$ cat config.mk
export PLATFORM = asap7
export DESIGN_NAME = down_timer
export DESIGN_NICKNAME = d
export VERILOG_FILES = /design/src/rtl/down_timer.sv
export SDC_FILE = /design/constraint.sdc
export NUM_CORES = 1
export LEC_CHECK = 0
export ABC_CLOCK_PERIOD_IN_PS = 350
export BUFFER_PORTS_ARGS = -buffer_cell BUFx2_ASAP7_75t_R
export CELL_PAD_IN_SITES_DETAIL_PLACEMENT = 1
export CELL_PAD_IN_SITES_GLOBAL_PLACEMENT = 2
export CORE_MARGIN = 1
export CORE_UTILIZATION = 36
export CORNER = TC
export CTS_BUF_LIST = BUFx8_ASAP7_75t_R
export DETAILED_ROUTE_END_ITERATION = 6
export PLACE_DENSITY = 0.93
export SYNTH_ARGS = -nofsm -noshare
export SYNTH_HDL_FRONTEND = slang
export SYNTH_SLANG_ARGS = --single-unit
$ cat constraint.sdc
# times in ps, capacitances in fF
create_clock -name clk -period 350 [get_ports clk]
set_clock_uncertainty 10 [all_clocks]
set_input_delay 70 -clock clk [delete_from_list [all_inputs] [get_ports clk]]
set_output_delay 70 -clock clk [all_outputs]
set_load 2 [all_outputs]
$ cat src/rtl/down_timer.sv
// Loadable down-counting timer (stop > load > count); optional periodic mode via DOWN_TIMER_AUTO_RELOAD_EN.
// Latency: cnt shows load_val one cycle after load; done pulses load_val+1 cycles after load.
// No backpressure: load/stop are sampled every edge; en pauses the count while running.
module down_timer #(
  parameter int WIDTH = 4
) (
  input  logic             clk,
  input  logic             rst,
  input  logic             load,
  input  logic [WIDTH-1:0] load_val,
  input  logic             en,
  input  logic             stop,
  output logic [WIDTH-1:0] cnt,
  output logic             busy,
  output logic             done
);

  typedef enum logic [1:0] {
    IDLE = 2'd0,
    RUN  = 2'd1,
    DONE = 2'd2
  } state_t;

  state_t           state, state_nxt;
  logic [WIDTH-1:0] cnt_nxt;
  logic             done_nxt;

`ifdef DOWN_TIMER_AUTO_RELOAD_EN
  logic [WIDTH-1:0] reload, reload_nxt;
`endif

  always_comb begin
    state_nxt = state;
    cnt_nxt   = cnt;
    done_nxt  = 1'b0;
`ifdef DOWN_TIMER_AUTO_RELOAD_EN
    reload_nxt = reload;
`endif
    if (stop) begin
      state_nxt = IDLE;
      cnt_nxt   = '0;
    end else if (load) begin
      // Load behaves identically from IDLE, RUN (restart) and DONE.
      cnt_nxt = load_val;
`ifdef DOWN_TIMER_AUTO_RELOAD_EN
      reload_nxt = load_val;
`endif
      if (load_val == '0) begin
        state_nxt = DONE;
        done_nxt  = 1'b1;
      end else begin
        state_nxt = RUN;
      end
    end else begin
      case (state)
        RUN: begin
          if (en) begin
            if (cnt == WIDTH'(1)) begin
              done_nxt = 1'b1;
`ifdef DOWN_TIMER_AUTO_RELOAD_EN
              cnt_nxt = reload;
`else
              state_nxt = DONE;
              cnt_nxt   = '0;
`endif
            end else begin
              cnt_nxt = cnt - 1'b1;
            end
          end
        end
        DONE:    state_nxt = IDLE;
        default: state_nxt = state;
      endcase
    end
  end

  always_ff @(posedge clk or negedge rst) begin
    if (!rst) begin
      state <= IDLE;
      cnt   <= '0;
      done  <= 1'b0;
    end else begin
      state <= state_nxt;
      cnt   <= cnt_nxt;
      done  <= done_nxt;
    end
  end

`ifdef DOWN_TIMER_AUTO_RELOAD_EN
  always_ff @(posedge clk or negedge rst) begin
    if (!rst) begin
      reload <= '0;
    end else begin
      reload <= reload_nxt;
    end
  end
`endif

  assign busy = (state == RUN);

endmodule
# Word-level counts from Yosys, hierarchy flattened
# Cells that the tools add are included.
[totals]
register_bits = 7
wordCells = 32
[classes]
addsub = 1
eq_ne = 5
mux = 17
reduce_logical = 6
[op_table]
columns = ["op", "count"]
rows = [
  ["4-bit two-way mux", 5],
  ["2-bit two-way mux", 5],
  ["1-bit two-way mux", 6],
  ["3-bit nonzero test", 2],
  ["4-bit by 1-bit == test with 1-bit output, second input constant", 1],
  ["4-bit logical NOT", 1],
  ["4-bit by 3-bit != test with 1-bit output, second input constant", 1],
  ["4-bit != test, second input constant", 1],
  ["2-bit case mux with 2 select lines", 1],
  ["4-bit nonzero test", 1],
  ["4-bit by 1-bit subtractor with 4-bit output, second input constant", 1],
  ["3-bit AND reduction", 1],
  ["2-bit by 1-bit == test with 1-bit output, second input constant", 1],
  ["2-bit == test, second input constant", 1],
  ["2-bit AND reduction", 1],
]

# Longest topological paths before layout
# Gate-level depths: netlist (run 1).
[logic_depth]
word_depth = 6
mapped_depth = 4
mapped_depth_nobuf = 4

# Least setup slack after synthesis (run 1)
# Ideal clock, no wire load.
[synth_timing]
path_kind = "register to register"
start = "register cnt[0]"
end = "register cnt[2]"
t_arrival_ps = 181.2
slack_ps = 139.0
path_stages_with_launch = 5
n_path_buf = 0
cell_sequence = "DFFASRHQNx1 -> AND3x1 -> AND3x1 -> AO221x1 -> AND3x2"
[synth_between]
elab_chain_cells = 6
[synth_rtl]
columns = ["item", "line_no", "rtl"]
rows = [
  ["from (decl)", "13", "output logic [WIDTH-1:0] cnt,"],
  ["from (signal assigned)", "84", "cnt <= cnt_nxt;"],
  ["4-bit by 1-bit subtractor with 4-bit output / 4-bit by 1-bit == test with 1-bit output (equally long branches)", "67, 58", ""],
  ["4-bit two-way mux (*)", "58", "if (cnt == WIDTH'(1)) begin"],
  ["4-bit two-way mux (*)", "57", "if (en) begin"],
  ["4-bit two-way mux (*)", "55", "case (state)"],
  ["4-bit two-way mux (*)", "42", "end else if (load) begin"],
  ["4-bit two-way mux (*)", "39", "if (stop) begin"],
]
# Mark *: on every way between the ends. The rest lies on a longest branch, timed or not. The select of a mux whose other input is x is not followed.
# A chain may end at the register's enable or synchronous reset.

# Worst setup path after layout (run 1)
[layout_timing]
start = "register state[0]"
end = "output busy"
[layout_between]
elab_chain_cells = 1
[layout_rtl]
columns = ["item", "line_no", "rtl"]
rows = [
  ["from (decl)", "24", "state_t state, state_nxt;"],
  ["from (signal assigned)", "83", "state <= state_nxt;"],
  ["2-bit by 1-bit == test with 1-bit output", "99", "assign busy = (state == RUN);"],
  ["to (decl)", "14", "output logic busy,"],
]
# Every way passes these cells.

==> results of run 1 <==
-- routing by layer --
metal	track usage, %	up-vias	routed length (microns)
M7	0	-	0
M6	0	0	0
M5	3.90	0	14
M4	1.44	16	11
M3	9.07	32	68
M2	9.41	290	51
M1	-	219	-
-- through the flow --
stage	utilization, %	std cells	setup slack, ps	power, W	hold slack, ps
final	53.9	104	84.8	0.0000726	15.5
after global routing	53.9	104	80.9	0.0000748	16.4
after CTS	53.9	104	84.6	0.0000730	16.2
after detailed placement	50.6	100	125	0.0000334	59.7
after global placement	50.6	100	126	0.0000333	59.3
after floorplan	-	57	139	0.0000289	38.8
-- final cells by class --
cell class	instances	area [sq um]	share of cell area (%)
well taps	30	0.875	9.39
clock inverters	1	0.0437	0.469
repair buffers	14	1.02	11.0
clock buffers	3	0.525	5.63
tie cells	7	0.306	3.29
flip-flops and latches	7	2.65	28.5
multi-input cells	33	3.48	37.4
inverters	9	0.408	4.38
-- registers in the layout, indices dropped and copies added, names as in the netlist --
| register | count |
|---|---|
| done | 1 |
| state | 2 |
| cnt | 4 |
-- cells by family after synthesis --
family,after synthesis
compound gates,12
xor+xnor,1
buf+inv,10
flops,7
other cells,1
simple gates,20
-- worst max path at each step --
stage	depth (start not counted)	slack, ps	start	endpoint
floorplan	4	139	cnt[0]$_DFFE_PN0P_	cnt[2]$_DFFE_PN0P_
global placement	5	126	en	cnt[2]$_DFFE_PN0P_
detailed placement	5	125	en	cnt[2]$_DFFE_PN0P_
CTS	3	85	state[0]$_DFFE_PN0P_	busy
global route	3	81	state[0]$_DFFE_PN0P_	busy
finish	3	85	state[0]$_DFFE_PN0P_	busy
-- worst max-delay path, cell delays in order (launching register included) --
cell and delay, ps:
DFFASRHQNx1 63, INVx1 34, AND2x2 26, BUFx2 20
-- cells in the final DEF, fill, tap and decap left out, types with 2 or more instances in the layout --
master,instances
BUFx2,14
INVx1,9
DFFASRHQNx1,7
TIEHIx1,7
AND2x2,5
NAND2x1,5
AO32x1,4
AO21x1,4
AND3x1,3
BUFx8,3
OR4x1,2
-- where the power goes --
group | internal (W) | switching [W] | leakage [nW]
Sequential | 0.0000166 | 0.00000162 | 1.06
Combinational | 0.00000702 | 0.00000790 | 4.46
Clock | 0.0000294 | 0.00000999 | 0.742
==> results.ini, run 1 <==
[logic_synthesis]
synth_comb_area_leader = simple AND/OR/NAND/NOR gates
syn_inst = 51
synth.area.top_cells = DFFASRHQNx1 39%, AO32x1 6.9%, AND2x2 6.5%
ys_async_sr_fraction_pct = 100
synth_compound_area_share_pct = 21.2
yosys.area.top_type = DFFASRHQNx1
synth_top_area_share_pct = 39.4
syn_area_sq_um = 6.74
synth_flop_cell = DFFASRHQNx1
synth_most_common_cell = INVx1
netlist_top_cells_count = 8 x INVx1, 7 x DFFASRHQNx1, 5 x AND2x2, 5 x NAND2x1
yosys.area_share.simple_pct = 28.1
ys_seq_area_share_pct = 39.4
synth_warnings = 1
synth_cell_types = 21
synth_area_per_cell_sq_um = 0.132
synthAdderAreaFrac_pct = 0
synth_xor_area_share_pct = 2.38
ys_ff_latch = 7

[sta]
slew_viol_final = 0
grt_setup_unrepaired = false
fmax_mhz = 3770
finalSetupTns_ps = 0
slew_headroom_pct = 82.3
hold_violations = 0
period_minus_slack_ps = 265
setup_viol = 0
period_share_pct = 75.8
worst_slew_pin_slew_ps = 56.6

[routing]
drc_errors = 0
viasPerCell = 5.36
drt_iter0_drc = 6
wl_per_cell_microns = 1.40
drt-total-wl_microns = 146
vias = 557
first_pass_iters = 3
drtAntennaViolNets = 0

[floorplan]
io-pin-count = 15
dieArea_sq_um = 40.0
die_x_microns = 6.33
start_util_pct = 39.0
row_count = 15
dieHeight_microns = 6.33
core_area_sq_um = 17.3

[power_and_ir_drop]
power.density_nw_per_um2 = 7790
p_leak_nw = 6.26
ir_worst_vdd_uv = 2100

[clock_tree]
clk_pin_slew_ps = 10
cts_setup_buffers = 0
htreeDepth = 1
cts_sinks = 7
cts_buffers = 3
cts_resized = 0
cts.path.max_buffers = 2
clock_latency_ps = 41
ctsRootBufferMaster = BUFx8
cts_tree = built
ctsHoldBuffers = 0

[worst_setup_path]
reg2reg_to = cnt[2]$_DFFE_PN0P_
r2r_cells = 4
ff2ff_setup_slack_ps = 130
critPathCaptureType = primary output
crit_arrival_ps = 185
crit_path_max_fanout = 7
cp-start-kind = flop
worst_ep_required_time_ps = 270
worstSetupPathType = flop to primary output
r2r_start = cnt[0]$_DFFE_PN0P_

[outcome]
outcome = completed

[placed_design]
port_buffers = 14
gp_congestion = 0.469
dpl_cell_area_sq_um = 8.75
dp_hpwl_microns = 118

[grt]
grt_first_pass_wirelength_microns = 246
track_usage_pct = 4.82
grt_pass1_vias = 576
grt_max_degree = 9
overflow = 0

[layout]
area_growth_pct = 38.3
fillers = 123
drive_above_1_share_pct = 37.8
antennaDiodeCount = 0
fin_area_sq_um = 9.32
fin_nets = 84

[hold_path]
min_path_type = input pin to async pin

[flow_run]
cap_violations = 0

Note: power is estimated with default switching activity, not from simulation.
==> run 2, diff against run 1 <==
==> config.mk (replaced) <==
export PLATFORM = asap7
export DESIGN_NAME = down_timer
export DESIGN_NICKNAME = d
export VERILOG_FILES = /design/src/rtl/down_timer.sv
export SDC_FILE = /design/constraint.sdc
export NUM_CORES = 1
export LEC_CHECK = 0
export ABC_CLOCK_PERIOD_IN_PS = 230
export BUFFER_PORTS_ARGS = -buffer_cell BUFx2_ASAP7_75t_R
export CELL_PAD_IN_SITES_DETAIL_PLACEMENT = 1
export CELL_PAD_IN_SITES_GLOBAL_PLACEMENT = 2
export CORE_MARGIN = 1
export CORE_UTILIZATION = 30
export CORNER = TC
export CTS_BUF_LIST = BUFx8_ASAP7_75t_R
export DETAILED_ROUTE_END_ITERATION = 6
export PLACE_DENSITY = 0.83
export SYNTH_ARGS = -nofsm -noshare
export SYNTH_HDL_FRONTEND = slang
export SYNTH_SLANG_ARGS = --single-unit
==> constraint.sdc (replaced) <==
# times in ps, capacitances in fF
create_clock -name clk -period 230 [get_ports clk]
set_clock_uncertainty 10 [all_clocks]
set_input_delay 46 -clock clk [delete_from_list [all_inputs] [get_ports clk]]
set_output_delay 46 -clock clk [all_outputs]
set_load 2 [all_outputs]
==> results.ini, run 2 (synthesis gave the netlist of run 1 again) <==
[routing]
drt_iter0_drc = 27  ; +21
wl_per_cell_microns = 1.38  ; -1.8%
drt-total-wl_microns = 153  ; +4.8%
vias = 584  ; +4.8%
first_pass_iters = 2  ; -1
drtAntennaViolNets = 0  ; unchanged
drc_errors = 0  ; unchanged
viasPerCell = 5.26  ; -1.8%

[floorplan]
die_x_microns = 6.74  ; +6.5%
core_area_sq_um = 21.6  ; +25%
io-pin-count = 15  ; unchanged
row_count = 17  ; +2
dieHeight_microns = 6.74  ; +6.5%
dieArea_sq_um = 45.4  ; +13%
start_util_pct = 31.2  ; -7.8 points

[layout]
fin_nets = 87  ; +3.6%
area_growth_pct = 43.9
layout_commonest_cell = BUFx2
largest_reg_flops = 4  ; unchanged
antennaDiodeCount = 0  ; unchanged
drive_above_1_share_pct = 41.6  ; +3.7 points
regMostFlops = cnt
fillers = 158  ; +28%
fin_area_sq_um = 9.70  ; +4.1%
post-route-util_pct = 45.0  ; -9.0 points
top_regs = cnt (4), state (2), done (1)
final_cell_mix = 15 x BUFx2, 8 x INVx1, 7 x DFFASRHQNx1, 7 x TIEHIx1

[flow_run]
cap_violations = 0  ; unchanged

[clock_tree]
cts_sinks = 7  ; unchanged
cts_buffers = 3  ; unchanged
htreeDepth = 1  ; unchanged
clock_latency_ps = 42  ; about the same
cts.path.max_buffers = 2  ; unchanged
clk_pin_slew_ps = 10  ; about the same
cts_tree = built
ctsRootBufferMaster = BUFx8

[sta]
setup_viol = 0  ; unchanged
fin_ws_ps = 8.89  ; -75.9 ps
slew_headroom_pct = 83.2  ; +0.88 points
grt_setup_unrepaired = false
finalSetupTns_ps = 0  ; unchanged
slew_viol_final = 0  ; unchanged
period_minus_slack_ps = 221
fmax_mhz = 4520
period_share_pct = 96.1
hold_violations = 0  ; unchanged
worst_slew_pin_slew_ps = 53.8  ; -2.82 ps

[grt]
grt_pass1_vias = 598  ; +3.8%
grt_max_degree = 9  ; unchanged
grt_first_pass_wirelength_microns = 255  ; +3.7%
m4_usage_pct = 2.24  ; +0.79 points
busiest_layer = M2
track_usage_pct = 4.79  ; -0.025 points
globalRoutem3Util_pct = 8.28  ; -0.79 points
overflow = 0  ; unchanged
grt_use_m2_pct = 9.82  ; +0.40 points

[placed_design]
dp_hpwl_microns = 126  ; +6.5%
dpl_cell_area_sq_um = 8.95  ; +2.3%
dp_slack_ps = 13.3  ; -112 ps
gp_congestion = 0.467  ; -0.41%
port_buffers = 14  ; unchanged

[worst_setup_path]
path_cells = INVx1, BUFx2
crit_path_max_fanout = 6  ; -1
crit_arrival_ps = 165  ; -20 ps
slowest_delay_ps = 76  ; +13 ps
worst_ep_required_time_ps = 174  ; -96 ps
crit_slowest_cell = DFFASRHQNx1
r2r_start = cnt[1]$_DFFE_PN0P_
path_buf_inv = 2  ; unchanged
cpLargestDelayFamily = flip-flops
worstSetupPathType = flop to primary output
startpoint = cnt[1]$_DFFE_PN0P_
cp-start-kind = flop
critPathCaptureType = primary output

[power_and_ir_drop]
p_leak_nw = 6.62  ; +5.8%
power.density_nw_per_um2 = 11600  ; +48%
ir_worst_vdd_uv = 3100  ; +48%

[hold_path]
hp-start = stop
min_path_type = input pin to flop

[outcome]
outcome = completed

-- run 2: changes by cell type in the layout (fill, tap and decap cells not counted) --
cell	delta
BUFx2	+1
BUFx3	+2
INVx1	-1
INVx2	+1
-- run 2: timing repair --
action                     in CTS  in global routing
hold buffers                    1                  0
setup endpoints to repair       1                  0
resized for setup               1                  0
setup buffers                   1                  0
hold endpoints to repair        7                  0
-- run 2: worst reg2reg max path, stage delays in order, from the launching register on --
cell and delay (ps):
DFFASRHQNx1 74, AND3x1 38, AND3x1 26, AO221x1 25, AND3x2 28
-- run 2: cell type report --
type / count / area [sq um] / share of cell area, %
clock buffers: 3 / 0.525 / 5.41
tie cells: 7 / 0.306 / 3.16
well taps: 34 / 0.991 / 10.2
flip-flops and latches: 7 / 2.65 / 27.4
repair buffers: 17 / 1.27 / 13.1
clock inverters: 1 / 0.0437 / 0.451
multi-input cells: 33 / 3.48 / 35.9
inverters: 9 / 0.423 / 4.36
-- run 2: path summary, 6_finish.rpt --
check	endpoint	slack [ps]	cells past startpoint
worst max register to register	cnt[2]$_DFFE_PN0P_	12	4
max in group asynchronous	state[0]$_DFFE_PN0P_	191	2
worst max-delay path	cnt[1]	9	2
min in group asynchronous	cnt[2]$_DFFE_PN0P_	7	2
worst min register to register	cnt[3]$_DFFE_PN0P_	92	3
worst min-delay path	cnt[3]$_DFFE_PN0P_	7	2
-- run 2: where the power goes --
| group | total (W) | internal (W) | switching (W) | leakage [nW] |
|---|---|---|---|---|
| Combinational | 0.0000246 | 0.0000119 | 0.0000127 | 4.82 |
| Sequential | 0.0000276 | 0.0000253 | 0.00000229 | 1.06 |
| Clock | 0.0000598 | 0.0000447 | 0.0000151 | 0.742 |
-- run 2: routing by layer --
| layer | part of all wire, % | routed length, microns |
|---|---|---|
| M5 | 7.2 | 11 |
| M2 | 35 | 54 |
| M6 | 0 | 0 |
| M7 | 0 | 0 |
| M4 | 10 | 16 |
| M3 | 46 | 70 |
-- run 2: through the flow --
| step | hold slack [ps] | total power [W] | cells |
|---|---|---|---|
| global placement | 35.5 | 0.0000514 | 105 |
| detailed placement | 35.7 | 0.0000516 | 105 |
| global route | 8.28 | 0.000116 | 111 |
| finish | 7.18 | 0.000112 | 111 |
| floorplan | 14.8 | 0.0000440 | 57 |
| CTS | 7.36 | 0.000113 | 111 |
==> run 3, diff against run 2 <==
==> config.mk (replaced) <==
export PLATFORM = asap7
export DESIGN_NAME = down_timer
export DESIGN_NICKNAME = d
export VERILOG_FILES = /design/src/rtl/down_timer.sv
export SDC_FILE = /design/constraint.sdc
export NUM_CORES = 1
export LEC_CHECK = 0
export ABC_CLOCK_PERIOD_IN_PS = 255
export BUFFER_PORTS_ARGS = -buffer_cell BUFx2_ASAP7_75t_R
export CELL_PAD_IN_SITES_DETAIL_PLACEMENT = 1
export CELL_PAD_IN_SITES_GLOBAL_PLACEMENT = 2
export CORE_MARGIN = 1
export CORE_UTILIZATION = 36
export CORNER = TC
export CTS_BUF_LIST = BUFx8_ASAP7_75t_R
export DETAILED_ROUTE_END_ITERATION = 6
export GPL_TIMING_DRIVEN = 0
export PLACE_DENSITY = 0.93
export SYNTH_ARGS = -nofsm -noshare
export SYNTH_HDL_FRONTEND = slang
export SYNTH_SLANG_ARGS = --single-unit
==> constraint.sdc (replaced) <==
# times in ps, capacitances in fF
create_clock -name clk -period 255 [get_ports clk]
set_clock_uncertainty 10 [all_clocks]
set_input_delay 51 -clock clk [delete_from_list [all_inputs] [get_ports clk]]
set_output_delay 51 -clock clk [all_outputs]
set_load 2 [all_outputs]
==> results.ini, run 3 (synthesis gave the netlist of run 1 again) <==
[layout]
drive_above_1_share_pct = 38.7  ; -2.9 points
layout_commonest_cell = BUFx2
antennaDiodeCount = 0  ; unchanged
final_cell_mix = 14 x BUFx2, 9 x INVx1, 7 x DFFASRHQNx1, 7 x TIEHIx1
fillers = 132  ; -16%
top_regs = cnt (4), state (2), done (1)
area_growth_pct = 40.5
fin_nets = 85  ; -2.3%
post-route-util_pct = 54.8  ; +9.8 points
multi_input_area_sq_um = 3.48  ; unchanged
largest_reg_flops = 4  ; unchanged
regMostFlops = cnt
finalNonFillerCells = 105  ; -5.4%
register_area_sq_um = 2.65  ; unchanged

[worst_setup_path]
r2r_cells = 4  ; unchanged
slowest_delay_ps = 63  ; -13 ps
r2r_start = cnt[0]$_DFFE_PN0P_
critPathCaptureType = primary output
ff2ff_setup_slack_ps = 35  ; +22 ps
reg2reg_to = cnt[2]$_DFFE_PN0P_
cp-start-kind = flop
worstSetupPathType = flop to primary output
path_cells = INVx1, AND2x2, BUFx2
crit_slowest_cell = DFFASRHQNx1
crit_path_max_fanout = 7  ; +1
worst_ep_required_time_ps = 194  ; +20 ps
crit_arrival_ps = 185  ; +20 ps

[hold_path]
min_path_type = input pin to async pin

[sta]
slew_viol_final = 0  ; unchanged
grt_setup_unrepaired = false
slew_headroom_pct = 82.6  ; -0.57 points
hold_violations = 0  ; unchanged
period_share_pct = 96.5
setup_viol = 0  ; unchanged
finalHoldWorstSlack_ps = 11.3  ; +4.15 ps
finalSetupTns_ps = 0  ; unchanged
fmax_mhz = 4070
worst_slew_pin_slew_ps = 55.6  ; +1.83 ps
period_minus_slack_ps = 246

[flow_run]
cap_violations = 0  ; unchanged

[placed_design]
dp.cells = 100  ; -4.8%
gp_congestion = 0.460  ; -1.5%
port_buffers = 13  ; -1
dp_hpwl_microns = 120  ; -4.2%

[grt]
grt_pass1_vias = 634  ; +6.0%
busiest_layer = M3
overflow = 0  ; unchanged
track_usage_pct = 5.20  ; +0.40 points
globalRoutem3Util_pct = 9.93  ; +1.7 points
grt_max_degree = 9  ; unchanged
grt_use_m2_pct = 9.62  ; -0.20 points
grt_first_pass_wirelength_microns = 261  ; +2.4%
m4_usage_pct = 2.89  ; +0.65 points

[routing]
wl_per_cell_microns = 1.44  ; +4.3%
vias = 560  ; -4.1%
drt-total-wl_microns = 151  ; -1.3%
first_pass_iters = 3  ; +1
drtAntennaViolNets = 0  ; unchanged
viasPerCell = 5.33  ; +1.4%
drc_errors = 0  ; unchanged
drt_iter0_drc = 5  ; -81%

[floorplan]
start_util_pct = 39.0  ; +7.8 points
die_x_microns = 6.33  ; -6.1%
dieHeight_microns = 6.33  ; -6.1%
core_area_sq_um = 17.3  ; -20%
dieArea_sq_um = 40.0  ; -12%
io-pin-count = 15  ; unchanged
row_count = 15  ; -2

[power_and_ir_drop]
pwr-share-seq_pct = 24.7  ; about the same
p_int_w = 0.0000734  ; -10%
p_leak_nw = 6.46  ; -2.4%
p_clk_share_pct = 54.3  ; +0.9 points
p_sw_share_pct = 27.4  ; +0.50 points
switchingPower_w = 0.0000277  ; -8.1%
share_comb_of_total_power_pct = 20.9  ; -1.0 points
ir_worst_vdd_uv = 2730  ; -12%
power.density_nw_per_um2 = 10700  ; -7.6%

[clock_tree]
cts_tree = built
cts_sinks = 7  ; unchanged
cts_setup_buffers = 0  ; -1
htreeDepth = 1  ; unchanged
cts_buffers = 3  ; unchanged
ctsRootBufferMaster = BUFx8
clk_pin_slew_ps = 10  ; about the same
cts_resized = 0  ; -1
cts.path.max_buffers = 2  ; unchanged
ctsHoldBuffers = 1  ; unchanged
clock_latency_ps = 42  ; about the same

[outcome]
outcome = completed

[run 3: routing by layer]
metal / vias to the layer above / wire length [microns]
M7: - / 0
M6: 0 / 0
M5: 0 / 11
M4: 16 / 9
M3: 28 / 73
M2: 295 / 57
M1: 221 / -
[run 3: critical path: cells and delay by family (launching register included)]
kind,cells,cell delay [ps]
simple gates,1,26
buf+inv,2,54
flops,1,63
[run 3: power groups by stage]
| stage | logic (W) | registers [W] | clock network (W) |
|---|---|---|---|
| 2_1_floorplan | 0.0000147 | 0.0000251 | 0 |
| 3_3_place_gp | 0.0000207 | 0.0000253 | 0 |
| 3_5_place_dp | 0.0000209 | 0.0000254 | 0 |
| 4_1_cts | 0.0000213 | 0.0000250 | 0.0000551 |
| 5_1_grt | 0.0000224 | 0.0000252 | 0.0000564 |
| 6_report | 0.0000212 | 0.0000250 | 0.0000549 |
[run 3: area by class of cell]
| cell class | count | share of cell area [%] |
|---|---|---|
| multi-input combinational | 33 | 36.8 |
| sequential | 7 | 28.0 |
| timing repair buffer | 14 | 10.8 |
| tap | 30 | 9.24 |
| clock buffer | 3 | 5.55 |
| inverter | 9 | 4.31 |
| tie | 7 | 3.24 |
| buffer | 1 | 1.54 |
| clock inverter | 1 | 0.462 |
[run 3: through the flow]
stage	worst slack, ps	total power [W]	cell area [sq um]
2_1_floorplan	44.0	0.0000397	7.00
3_3_place_gp	37.2	0.0000461	8.82
3_5_place_dp	34.7	0.0000463	8.82
4_1_cts	8.01	0.000101	9.46
5_1_grt	3.24	0.000104	9.46
6_report	9.02	0.000101	9.46
[run 3: worst max path at each step]
stage	cells after the start	startpoint	end	slack (ps)
finish	3	state[0]$_DFFE_PN0P_	busy	9
CTS	3	state[0]$_DFFE_PN0P_	busy	8
global placement	4	cnt[0]$_DFFE_PN0P_	cnt[2]$_DFFE_PN0P_	37
global route	3	state[0]$_DFFE_PN0P_	busy	3
floorplan	4	cnt[0]$_DFFE_PN0P_	cnt[2]$_DFFE_PN0P_	44
detailed placement	4	cnt[0]$_DFFE_PN0P_	cnt[2]$_DFFE_PN0P_	35
